<file path="config.mk">
export PLATFORM = asap7
export DESIGN_NAME = request_resolver
export DESIGN_NICKNAME = d
export VERILOG_FILES = /design/src/rtl/request_resolver.sv
export SDC_FILE = /design/constraint.sdc
export NUM_CORES = 1
export LEC_CHECK = 0
export ABC_AREA = 1
export ABC_CLOCK_PERIOD_IN_PS = 860
export BUFFER_PORTS_ARGS = -buffer_cell BUFx2_ASAP7_75t_R
export CAP_MARGIN = 10
export CORE_MARGIN = 0.5
export CORE_UTILIZATION = 50
export CORNER = TC
export DETAILED_ROUTE_END_ITERATION = 10
export PLACE_DENSITY = 0.72
export SYNTH_ARGS = -nofsm -noshare
export SYNTH_HDL_FRONTEND = slang
export SYNTH_SLANG_ARGS = --single-unit
</file>
<file path="constraint.sdc">
# times in ps, capacitances in fF
create_clock -name clk -period 860 [get_ports clk]
set_clock_uncertainty 20 [all_clocks]
set_input_delay 86 -clock clk [delete_from_list [all_inputs] [get_ports clk]]
set_output_delay 86 -clock clk [all_outputs]
set_load 1 [all_outputs]
</file>
<file path="src/rtl/request_resolver.sv">
// request_resolver: latches call buttons and picks the next target floor with a LOOK sweep.
// Define HOME_RETURN_EN to send the car back to floor 0 after IDLE_TIMEOUT idle cycles.
module request_resolver #(
    parameter int NUM_FLOORS   = 8,
    parameter int FLOOR_BITS   = 3,
    parameter int IDLE_TIMEOUT = 200
) (
    input  logic                  clk,
    input  logic                  reset,
    input  logic [NUM_FLOORS-1:0] call,
    input  logic [FLOOR_BITS-1:0] floor,
    input  logic                  up,
    input  logic                  down,
    input  logic                  open,
    output logic [FLOOR_BITS-1:0] req,
    output logic [NUM_FLOORS-1:0] pending,
    output logic                  busy,
    output logic                  sweep_up
);
    typedef enum logic [1:0] {
        IDLE       = 2'd0,
        SERVE_UP   = 2'd1,
        SERVE_DOWN = 2'd2
    } state_t;

    state_t                state;
    logic                  open_d;
    logic                  closed;
    logic [NUM_FLOORS-1:0] own_mask;
    logic [NUM_FLOORS-1:0] set_mask;
    logic [NUM_FLOORS-1:0] clr_mask;
    logic [NUM_FLOORS-1:0] pending_next;
    logic                  has_above;
    logic                  has_below;
    logic [FLOOR_BITS-1:0] lo_above;
    logic [FLOOR_BITS-1:0] hi_below;
    logic [FLOOR_BITS-1:0] dist_up;
    logic [FLOOR_BITS-1:0] dist_dn;
    logic                  home_fire;

    // Own-floor calls are dropped while stopped: the car is already there.
    always_comb begin
        closed   = !up && !down && !open;
        own_mask = '0;
        for (int i = 0; i < NUM_FLOORS; i++) begin
            own_mask[i] = (FLOOR_BITS'(i) == floor);
        end
        set_mask     = (open || (!up && !down)) ? (call & ~own_mask) : call;
        clr_mask     = (open && !open_d) ? own_mask : '0;
        pending_next = (pending | set_mask) & ~clr_mask;
    end

    // Priority encoders: last hit wins, giving the nearest floor on each side.
    always_comb begin
        has_above = 1'b0;
        lo_above  = '0;
        has_below = 1'b0;
        hi_below  = '0;
        for (int i = NUM_FLOORS - 1; i >= 0; i--) begin
            has_above = has_above | (pending[i] && (FLOOR_BITS'(i) > floor));
            lo_above  = (pending[i] && (FLOOR_BITS'(i) > floor)) ? FLOOR_BITS'(i) : lo_above;
        end
        for (int i = 0; i < NUM_FLOORS; i++) begin
            has_below = has_below | (pending[i] && (FLOOR_BITS'(i) < floor));
            hi_below  = (pending[i] && (FLOOR_BITS'(i) < floor)) ? FLOOR_BITS'(i) : hi_below;
        end
        dist_up = lo_above - floor;
        dist_dn = floor - hi_below;
    end

`ifdef HOME_RETURN_EN
    localparam int CW = $clog2(IDLE_TIMEOUT) + 1;
    logic [CW-1:0] idle_cnt;
    logic          count_en;

    // Count only truly idle cycles away from floor 0; any activity restarts the wait.
    always_comb begin
        count_en  = (state == IDLE) && !busy && closed && (req != '0) && (call == '0);
        home_fire = count_en && (idle_cnt == CW'(IDLE_TIMEOUT - 1));
    end

    // Idle counter for the home return.
    always_ff @(posedge clk) begin
        if (reset || !count_en || home_fire) begin
            idle_cnt <= '0;
        end else begin
            idle_cnt <= idle_cnt + 1'b1;
        end
    end
`else
    assign home_fire = (IDLE_TIMEOUT < 0);
`endif

    // Request latch, LOOK state machine and registered target.
    always_ff @(posedge clk) begin
        if (reset) begin
            state    <= IDLE;
            req      <= '0;
            pending  <= '0;
            busy     <= 1'b0;
            sweep_up <= 1'b1;
            open_d   <= 1'b0;
        end else begin
            open_d  <= open;
            pending <= pending_next;
            busy    <= |pending_next;
            if (up) begin
                if (has_above && (lo_above < req)) req <= lo_above;
            end else if (down) begin
                if (has_below && (hi_below > req)) req <= hi_below;
            end else if (closed) begin
                case (state)
                    IDLE: begin
                        if (has_above && (!has_below || (dist_up <= dist_dn))) begin
                            state    <= SERVE_UP;
                            sweep_up <= 1'b1;
                            req      <= lo_above;
                        end else if (has_below) begin
                            state    <= SERVE_DOWN;
                            sweep_up <= 1'b0;
                            req      <= hi_below;
                        end else if (home_fire) begin
                            req <= '0;
                        end
                    end
                    SERVE_UP: begin
                        if (has_above) begin
                            req <= lo_above;
                        end else if (has_below) begin
                            state    <= SERVE_DOWN;
                            sweep_up <= 1'b0;
                            req      <= hi_below;
                        end else if (pending == '0) begin
                            state <= IDLE;
                        end
                    end
                    SERVE_DOWN: begin
                        if (has_below) begin
                            req <= hi_below;
                        end else if (has_above) begin
                            state    <= SERVE_UP;
                            sweep_up <= 1'b1;
                            req      <= lo_above;
                        end else if (pending == '0) begin
                            state <= IDLE;
                        end
                    end
                    default: state <= IDLE;
                endcase
            end
        end
    end
endmodule

</file>
* After elaboration in Yosys (flattened, before gate mapping)
Cells that the tools add are included.
Storage, ports and cells: bits in registers 16, input port bits 16, output and inout port bits 13, word-level logic and storage cells 137
Cells by class: add/subtract/negate cells 2, magnitude comparators 17, equal/unequal tests 16, muxes and demuxes 40, bitwise logic cells 19, reductions and logical operators 37
Operator list (count):
- 3-bit two-way mux | 20
- 1-bit logical AND | 20
- 2-bit two-way mux | 9
- 8-bit AND | 2
- 8-bit two-way mux | 2
- 8-bit inverter | 2
- 3-bit equality test (first input constant) | 4
- 3-bit greater-than comparator (first input constant) | 4
- 1-bit OR | 12
- 3-bit less-than comparator (first input constant) | 3
- 3-bit case mux with 3 select lines | 1
- 8-bit zero test | 1
- 8-bit OR | 1
- 8-bit OR reduction | 1
- 7-bit AND reduction | 1
- 2-bit by 3-bit equality test with 1-bit output (first input constant) | 2
- 2-bit by 3-bit greater-than comparator with 1-bit output (first input constant) | 2
- 1-bit by 3-bit less-than comparator with 1-bit output (first input constant) | 2
- 2-bit by 3-bit less-than comparator with 1-bit output (first input constant) | 2
- 1-bit two-way mux | 6
- 2-bit != test (second input constant) | 3
- 2-bit case mux with 3 select lines | 1
- 6-bit AND reduction | 1
- 3-bit nonzero test | 2
- other kinds (20) | 27

* Longest topological paths before layout
Gate-level depths: netlist (run 1).
depth after elaboration 18, mapped depth 20, gate-level depth less buffers 19

* Worst setup path after synthesis (run 1)
OpenSTA, ideal clock, no wires.
kind input port to flip-flop, from input floor[1], to register req[0], library setup time 20.8 ps, data arrival time 455.1 ps, required time 819.2 ps, setup slack 364.1 ps, stages on the path 19, buffers on the path 1, cell sequence BUFx6f -> NAND2x1 -> NOR2x1 -> INVx1 -> NAND2x2 -> INVx1 -> NAND2x1 -> NAND2x1 -> INVx1 -> FAx1 -> NOR2x1 -> INVx1 -> NAND2x1 -> OAI21x1 -> AOI21x1 -> NAND2x1 -> AOI21x1 -> OAI21x1 -> AOI21x1
On the way: word-level cells in the longest chain between the ends 18, elaborated cells between the ends (all ways) 78, those cells by class add/sub: 2; order compare: 17; eq/ne: 3; mux: 24; bitwise: 12; reduce/logical: 20
RTL lines:
- from (decl) | line 11 | input logic [FLOOR_BITS-1:0] floor,
- 3-bit greater-than comparator | line 60, 61
- 1-bit logical AND | line 60, 61
- 3-bit two-way mux (7 in series) | line 61 | lo_above = (pending[i] && (FLOOR_BITS'(i) > floor)) ? FLOOR_BITS'(i) : lo_above;
- 3-bit subtractor | line 67 | dist_up = lo_above - floor;
- 3-bit <= comparator | line 114 | if (has_above && (!has_below || (dist_up <= dist_dn))) begin
- 1-bit logical OR | line 114
- 1-bit logical AND | line 114
- 3-bit two-way mux | line 114
- 3-bit case mux with 3 select lines | line 112 | case (state)
- 3-bit two-way mux | line 111 | end else if (closed) begin
- 3-bit two-way mux | line 109 | end else if (down) begin
- 3-bit two-way mux | line 107 | if (up) begin
- to (signal assigned) | line 108 | if (has_above && (lo_above < req)) req <= lo_above;
- to (signal assigned) | line 110 | if (has_below && (hi_below > req)) req <= hi_below;
- to (signal assigned) | line 117 | req <= lo_above;
- to (decl) | line 15 | output logic [FLOOR_BITS-1:0] req,
Several ways; a longest one is shown, not always the timed one. The select of a mux whose other input is x is not followed. A chain may end at the register's enable or synchronous reset.

* Final worst setup path (run 1)
Ends and elaborated chain as after synthesis.

==> results of run 1 <==
metal layers:
layer,vias to the layer above,track usage,wire length [um]
M7,-,0,0
M6,0,0,0
M5,0,0.02510,12
M4,21,0.01365,46
M3,137,0.1811,269
M2,1252,0.2724,256
M1,959,-,-
registers in the layout, indices dropped and copies added, names as in the netlist:
signal,cells
busy,1
pending,8
sweep_up,1
req,3
state,2
open_d,1
critical path, cell delays in order:
cell	delay [ps]
BUFx2	41
NAND2x1	41
NOR2x1	24
INVx1	25
NAND2x2	15
INVx1	12
NAND2x1	14
NAND2x1	24
INVx1	23
FAx1	62
NOR2x1	25
INVx1	13
NAND2x1	15
OAI21x1	16
AOI21x1	31
NAND2x1	16
AOI21x1	15
OAI21x1	12
AOI21x1	14
how the worst max path moves through the flow:
| stage | start | to | depth (start not counted) |
|---|---|---|---|
| finish | floor[1] | req[0] | 19 |
| global route | floor[1] | req[0] | 19 |
| CTS | floor[1] | req[0] | 19 |
| detailed placement | floor[1] | req[0] | 19 |
| global placement | floor[1] | req[0] | 19 |
| floorplan | floor[1] | req[0] | 19 |
power groups by stage:
stage / registers, mW / clock network, mW / logic (mW)
after CTS: 0.0266 / 0.0136 / 0.0573
after detailed placement: 0.0275 / 0 / 0.0571
after floorplan: 0.0271 / 0 / 0.0495
final: 0.0266 / 0.0132 / 0.0572
after global placement: 0.0274 / 0 / 0.0570
after global routing: 0.0267 / 0.0140 / 0.0600
cell type report:
cell class,instances,area share
timing repair buffer,28,0.06286
tap,56,0.05029
multi-input combinational,192,0.6426
clock buffer,4,0.01033
inverter,64,0.09026
sequential,16,0.1437
layout by cell type (no fill, tap or decap):
cell and count:
AO22x1 2, OAI21x1 26, OA21x2 7, INVx3 2
NOR2x1 37, AOI221x1 2, NOR2x2 6, AND4x1 2
XNOR2x2 1, NAND3x1 4, AO32x1 13, OR4x1 1
NAND2x2 5, NOR3x1 2, OR3x1 2, AOI22x1 1
BUFx2 31, INVx1 57, BUFx4f 1, OAI22x1 1
AO21x1 16, INVx2 5, AND5x1 2, AND3x1 4
AOI21x1 22, AND2x2 9, FAx1 2, NAND2x1 21
XOR2x2 2, AND2x4 2, DFFHQNx1 16
metrics by stage:
step,hold WS (ps),cells,utilization
after floorplan,52.51,277,-
after global placement,57.44,356,0.5622
after detailed placement,57.80,356,0.5622
after CTS,55.83,360,0.5681
after global routing,57.80,360,0.5681
final,57.74,360,0.5681
kinds of logic (layout without fill, tap and decap cells):
| logic type | count (synthesis) | count (layout) | share of synthesized area |
|---|---|---|---|
| simple gates | 97 | 97 | 0.3372 |
| buf+inv | 69 | 96 | 0.1201 |
| xor+xnor | 3 | 3 | 0.01658 |
| flops | 16 | 16 | 0.1608 |
| compound gates | 90 | 90 | 0.3513 |
| fa+ha+maj | 2 | 2 | 0.01407 |
==> out/metrics.cfg, run 1 <==
[pwr]
switching_share = 0.4649
power_mw = 0.09696
power_density_mw_per_mm2 = 2986
ir_drop_v = 0.0007453
leakage_nw = 23.35
power_frac_seq = 0.274
p_clk_frac = 0.136
power_switching_mw = 0.04508
comb_power_share = 0.590
p_int_mw = 0.05186

[logic_synthesis]
synth.most_common_cell = INVx1
netlist_area_sq_um = 29.01
syn_nets = 295
avgSynthCellArea_sq_um = 0.1047
synth_cell_type_count = 32
synth_top_area_frac = 0.1608
async_flop_share = 0
ys_dominant_reg_cell = DFFHQNx1
synth_area_leaders = DFFHQNx1, NOR2x1, OAI21x1
synth_common_cells = INVx1, NOR2x1, OAI21x1, AOI21x1, NAND2x1
synth_top_cell_by_area = DFFHQNx1
ys_warn_count = 1
synth_cells = 277
ys_seq_elements = 16
yosysSeqAreaShare = 0.1608

[die]
core_sq_um = 57.15
fp.dieH_um = 8.617
dieArea_sq_um = 74.25
io_pins = 29
start_util = 0.5076
row_count = 28
die_w_um = 8.617

[route]
wl_um = 584
drt_iter0_markers = 69
dr.pass1.iters = 4
postRouteAntennaNets = 0
detail_route.wl_per_cell_um = 1.622
via_per_inst = 6.581
num_vias = 2369
drc = 0

[sta]
fmax_mhz = 1924
worst-slew-pin-transition_ps = 79.59
relSlewSlack = 0.7513
drv_slew = 0
grt_setup_unrepaired = false
hold_viol_final = 0
fin_setup_tns_ps = 0
final.min_clock_period_ps = 519.8
timing.final.crit_share = 0.6044
fin_ws_ps = 340.2
setup_viol = 0

[critical_path]
r2r_end = req[0]
worstSetupPathType = input port to register
cp-start-kind = input port
cp.arrival_ps = 532
r2r_slack_ps = 387
reg2reg_depth = 17
worst-path-max-fanout = 11
cp-end-kind = register
crit_required_ps = 872
r2r-start = pending[5]

[global_routing]
grt_usage = 0.1010
grt_pass1_wl_um = 980
grt_start_max_net_pins = 15
grt_pass1_vias = 2200
grt_overflow = 0

[place]
dpl.hpwl_um = 491.5
dp_slack_ps = 291.8
routabilityCongestion = 0.5656
portBuffers = 28
dpl_cell_area_sq_um = 32.13

[clock_tree]
clock-root-buffer = BUFx2
holdBufCountCts = 0
h-tree-depth = 1
cts_tree = done
clock_latency_ps = 45
cts_setup_buffers = 0
numCtsBuffers = 3
ctsResizeCount = 0
clockBufferDepth = 2
clk_pin_slew_worst_paths_ps = 31
cts_sinks = 16

[hold_path]
whs_path_depth = 3
hold_end = open_d
hp-class = input port to register
min_from = open

[final_layout]
final_nets = 323
layout-drive-gt1-share = 0.2336
diodes = 0
stdcell_area_sq_um = 32.47
n_fill_cell = 355
area_growth_pct = 11.91
regArea_sq_um = 4.666
multiInputGateArea_sq_um = 20.86

[run]
drv_cap = 0

[status]
status = complete, no violations

Power figures use the tool's default switching activity.
==> run 2, diff against run 1 <==
- ABC_AREA: 1 -> 0
- ABC_CLOCK_PERIOD_IN_PS: 860 -> 440
- PLACE_DENSITY: 0.72 -> 0.74
- clock period: 860 -> 440 ps (I/O delays scaled with it)
==> run 2 against run 1 <==
The flow now finishes with violations (negative setup slack). Sequential share of layout area fell by 2.3 points. Worst hold slack got worse by 53 ps. Wire length up 32%. Global-route usage rose by 2.4 points. Via count up 26%. Non-clock buffer count rose by 60. Clock-buffer cell count fell by 1. Combinational power rose by 140%. Register-to-register slack lost 400 ps. Largest power group unchanged.
==> out/metrics.cfg, run 2 <==
[status]
status = finished, violations left
violations = negative setup slack

[pwr]
power_frac_seq = 0.253
ir_drop_v = 0.001335
power_switching_mw = 0.08683
p_clk_frac = 0.098
leakage_nw = 31.35
comb_power_share = 0.649
power_mw = 0.2114
power_density_mw_per_mm2 = 5487
switching_share = 0.4108
p_int_mw = 0.1245

[logic_synthesis]
ys_warn_count = 1
synth_cell_type_count = 49
syn_nets = 284
ys_seq_elements = 16
synth_top_area_frac = 0.1514
avgSynthCellArea_sq_um = 0.1158
synth_area_leaders = DFFHQNx1, NOR2x1, NAND2x1
synth_cells = 266
synth.most_common_cell = INVx1
synth_common_cells = INVx1, NOR2x1, NAND2x1, DFFHQNx1
async_flop_share = 0
netlist_area_sq_um = 30.81
ys_dominant_reg_cell = DFFHQNx1
yosysSeqAreaShare = 0.1514
synth_top_cell_by_area = DFFHQNx1

[die]
row_count = 28
fp.dieH_um = 8.849
io_pins = 29
start_util = 0.5241
die_w_um = 8.849
core_sq_um = 58.79
dieArea_sq_um = 78.30

[hold_path]
hp-class = input port to register

[final_layout]
area_growth_pct = 25.03
layout_common_cells = BUFx3, BUFx2, INVx1
diodes = 0
reg.largest.list = pending: 8 flops, req: 3 flops, state: 2 flops
largest_register = pending
layout_commonest_cell = BUFx3
stdcell_area_sq_um = 38.52
final_nets = 364
stdcell_count = 400
layout-drive-gt1-share = 0.4797
largest_register_ffs = 8

[critical_path]
worstSetupPathType = register to register
cp_top_family = compound AO/OA/AOI/OAI gates
cp.arrival_ps = 481
critPathMaxStageDelay_ps = 71
path_buf_inv = 1
worst-path-max-fanout = 4
path_cells = INVx2 > AND3x2 > AO32x1 > OR3x1 > FAx1 > NOR2x1 > OR4x1 > OA221x2 > AO222x2 > OA21x2 > OA211x2
crit_path_top_delay_cell = DFFHQNx1
crit_required_ps = 464
cp-start-kind = register
cp-end-kind = register

[global_routing]
grt_usage = 0.1249
grt_pass1_vias = 2804
grt_overflow = 0
grt_pass1_wl_um = 1244
grt_start_max_net_pins = 16

[run]
drv_cap = 0

[route]
num_vias = 2988
postRouteAntennaNets = 0
drc = 0
via_per_inst = 7.470
wl_um = 773
dr.pass1.iters = 4
drt_iter0_markers = 70
detail_route.wl_per_cell_um = 1.933

[sta]
timing.final.crit_share = 1.040
fin_ws_ps = -17.40
worst-slew-pin-transition_ps = 78.34
grt_setup_unrepaired = true
hold_viol_final = 0
fmax_mhz = 2186
final.min_clock_period_ps = 457.4
relSlewSlack = 0.7552
whs_ps = 4.341
setup_viol = 5
drv_slew = 0

[clock_tree]
h-tree-depth = 1
holdBufCountCts = 0
cts_sinks = 16
cts_tree = done
clockBufferDepth = 2
clock_latency_ps = 45
numCtsBuffers = 3
clock-root-buffer = BUFx2
clk_pin_slew_worst_paths_ps = 30

[place]
dpl.hpwl_um = 631
portBuffers = 28
post-place-cells = 392
dpl_cell_area_sq_um = 37.85
routabilityCongestion = 0.5859

==> run 2: final timing paths <==
check | startpoint | endpoint | slack, ps | depth (start not counted)
worst min register to register | sweep_up | sweep_up | 52 | 2
worst max register to register | pending[4] | req[2] | -17 | 11
worst min-delay path | open | open_d | 4 | 2
worst max-delay path | pending[4] | req[2] | -17 | 11
==> run 2: power by group through the flow <==
stage               sequential [mW]  combinational (mW)  clock, mW
floorplan                    0.0536               0.100          0
detailed placement           0.0550               0.133          0
global placement             0.0550               0.132          0
finish                       0.0535               0.137     0.0208
CTS                          0.0533               0.136     0.0211
global route                 0.0537               0.142     0.0222
==> run 2: kinds of logic (layout without fill, tap and decap cells) <==
group | count (synthesis) | after routing | share of synthesized area
compound gates | 100 | 100 | 0.4184
fa+ha+maj | 2 | 2 | 0.01325
buf+inv | 43 | 121 | 0.09371
flops | 16 | 16 | 0.1514
simple gates | 105 | 105 | 0.3232
==> run 2: through the flow <==
stage,setup TNS [ps],util,setup slack [ps]
floorplan,-132.7,-,-40.66
global placement,-253.5,0.6438,-54.65
detailed placement,-272.3,0.6438,-58.44
CTS,-40.07,0.6538,-16.25
global route,-122.2,0.6553,-28.17
finish,-45.75,0.6553,-17.40
==> run 2: area by class of cell <==
cell class / count / area (sq um)
clock buffer: 3 / 0.2187
sequential: 16 / 4.666
tap: 56 / 1.633
multi-input combinational: 207 / 23.27
timing repair buffer: 88 / 7.348
inverter: 30 / 1.385
fill: 335 / 20.27
==> run 2: repair_timing <==
action	4_1_cts	5_1_grt
setup buffers	4	1
gates resized for setup	1	0
endpoints found under the setup margin	6	6
cloned	0	0
pin swaps	11	9
==> run 2: metal layers <==
metal	GRT usage	part of all wire	wire length, um	up-vias
M3	0.2552	0.51	393	205
M6	0	0	0	0
M4	0.02883	0.12	93	22
M2	0.2931	0.35	274	1596
M7	0	0	0	-
M1	-	-	-	1165
M5	0.02284	0.014	11	0
==> run 3, diff against run 2 <==
- CORE_MARGIN: 0.5 -> 2.5
==> run 3 against run 2 <==
The run still ends with negative setup slack unresolved. Sequential power hardly changed. Setup slack better by 1.6 ps. Final cell count is 0.75% higher. Die area is 110% higher. Combinational power hardly changed. Clock-buffer cell count is 1 higher. Wire length is 9.6% higher. Clock power is 29% higher. First-iteration DRC count is 33% higher. Non-clock buffer count is 2 higher. Via count is 1.5% higher. Global-route usage is 6.3 points lower. Critical endpoint unchanged.
==> out/metrics.cfg, run 3 (same netlist as run 2, synthesis figures left out) <==
[status]
status = finished, violations left
violations = negative setup slack

[die]
die_w_um = 12.85
row_count = 28
core_sq_um = 58.79
start_util = 0.5241
io_pins = 29
fp.dieH_um = 12.85
dieArea_sq_um = 165.1

[global_routing]
grt_usage = 0.06184
grt_pass1_vias = 2721
grt_start_max_net_pins = 15
grt_pass1_wl_um = 1354
grt_overflow = 0

[final_layout]
stdcell_area_sq_um = 38.87
layout-drive-gt1-share = 0.4841
reg.largest.list = pending: 8 flops, req: 3 flops, state: 2 flops
area_growth_pct = 26.17
largest_register_ffs = 8
largest_register = pending
stdcell_count = 403
final_nets = 366
n_fill_cell = 338
diodes = 0
layout_common_cells = BUFx3, BUFx2, INVx1
layout_commonest_cell = BUFx3

[pwr]
leakage_nw = 31.80
power_density_mw_per_mm2 = 5607
ir_drop_v = 0.001314
power_mw = 0.2179

[clock_tree]
cts_tree = done
clock_latency_ps = 47
clockBufferDepth = 2
numCtsBuffers = 3
h-tree-depth = 1
cts_sinks = 16
clk_pin_slew_worst_paths_ps = 34
clock-root-buffer = BUFx2

[run]
drv_cap = 0

[critical_path]
crit_required_ps = 467
worstSetupPathType = register to register
r2r_slack_ps = -16
cp-end-kind = register
worst-path-max-fanout = 4
cp-start-kind = register
cp.arrival_ps = 483

[sta]
fmax_mhz = 2194
hold_viol_final = 0
fin_ws_ps = -15.83
setup_viol = 4
timing.final.crit_share = 1.036
relSlewSlack = 0.7481
whs_ps = 2.097
worst-slew-pin-transition_ps = 80.61
fin_setup_tns_ps = -42.40
grt_setup_unrepaired = true
drv_slew = 0
final.min_clock_period_ps = 455.8

[route]
dr_wl_m3_um = 406
dr.pass1.iters = 3
wl_m2_um = 296
via_per_inst = 7.526
num_vias = 3033
wl_m4_um = 124
postRouteAntennaNets = 0
drt_iter0_markers = 93
wl_um = 847
drc = 0
detail_route.wl_per_cell_um = 2.102

[place]
dpl.hpwl_um = 696.4
dpl_cell_area_sq_um = 38.26
routabilityCongestion = 0.6223
portBuffers = 28
post-place-cells = 396

[hold_path]
hp-class = input port to register

## run 3: metal layers
layer	vias to the layer above	GRT usage	part of all wire
M1	1170	-	-
M2	1611	0.1400	0.35
M3	234	0.1202	0.48
M4	18	0.02648	0.15
M5	0	0.01202	0.024
M6	0	0	0
M7	-	0	0
## run 3: worst max-delay path, stage by stage (launching register included)
cell and delay [ps]:
DFFHQNx1 72, INVx2 15, AND3x2 20, AO32x1 33, OR3x1 33, FAx1 58
NOR2x1 28, OR4x1 47, OA221x2 35, AO222x2 40, OA21x2 24, OA211x2 30
## run 3: worst paths after layout
check,start,to,cells after the start
hold reg to reg,sweep_up,sweep_up,2
setup / recovery,pending[4],req[2],11
setup reg to reg,pending[4],req[2],11
hold / removal,open,open_d,2
## run 3: final cells by class
cell class | instances | area (sq um) | area share
flip-flops and latches | 16 | 4.666 | 0.1200
multi-input cells | 207 | 23.27 | 0.5986
well taps | 56 | 1.633 | 0.04201
repair buffers | 90 | 7.582 | 0.1950
inverters | 30 | 1.385 | 0.03563
clock buffers | 4 | 0.3353 | 0.008627
## run 3: repair_timing
action                                  in CTS  in global routing
gates resized for setup                      1                  0
hold buffers                                 0                  0
setup buffers                                3                  1
endpoints found under the hold margin        0                  0
pin swaps                                   17                  6
endpoints found under the setup margin       6                  6
## run 3: through the flow
step / utilization / setup WS (ps)
floorplan: - / -40.66
global placement: 0.6508 / -47.91
detailed placement: 0.6508 / -53.14
CTS: 0.6597 / -14.33
global route: 0.6612 / -29.92
finish: 0.6612 / -15.83
## run 3: where the power goes
group,switching (mW),internal [mW],leakage [nW]
Sequential,0.00538,0.0478,3.62
Clock,0.0156,0.0112,0.341
Combinational,0.0684,0.0695,27.8
Total,0.0894,0.129,31.8
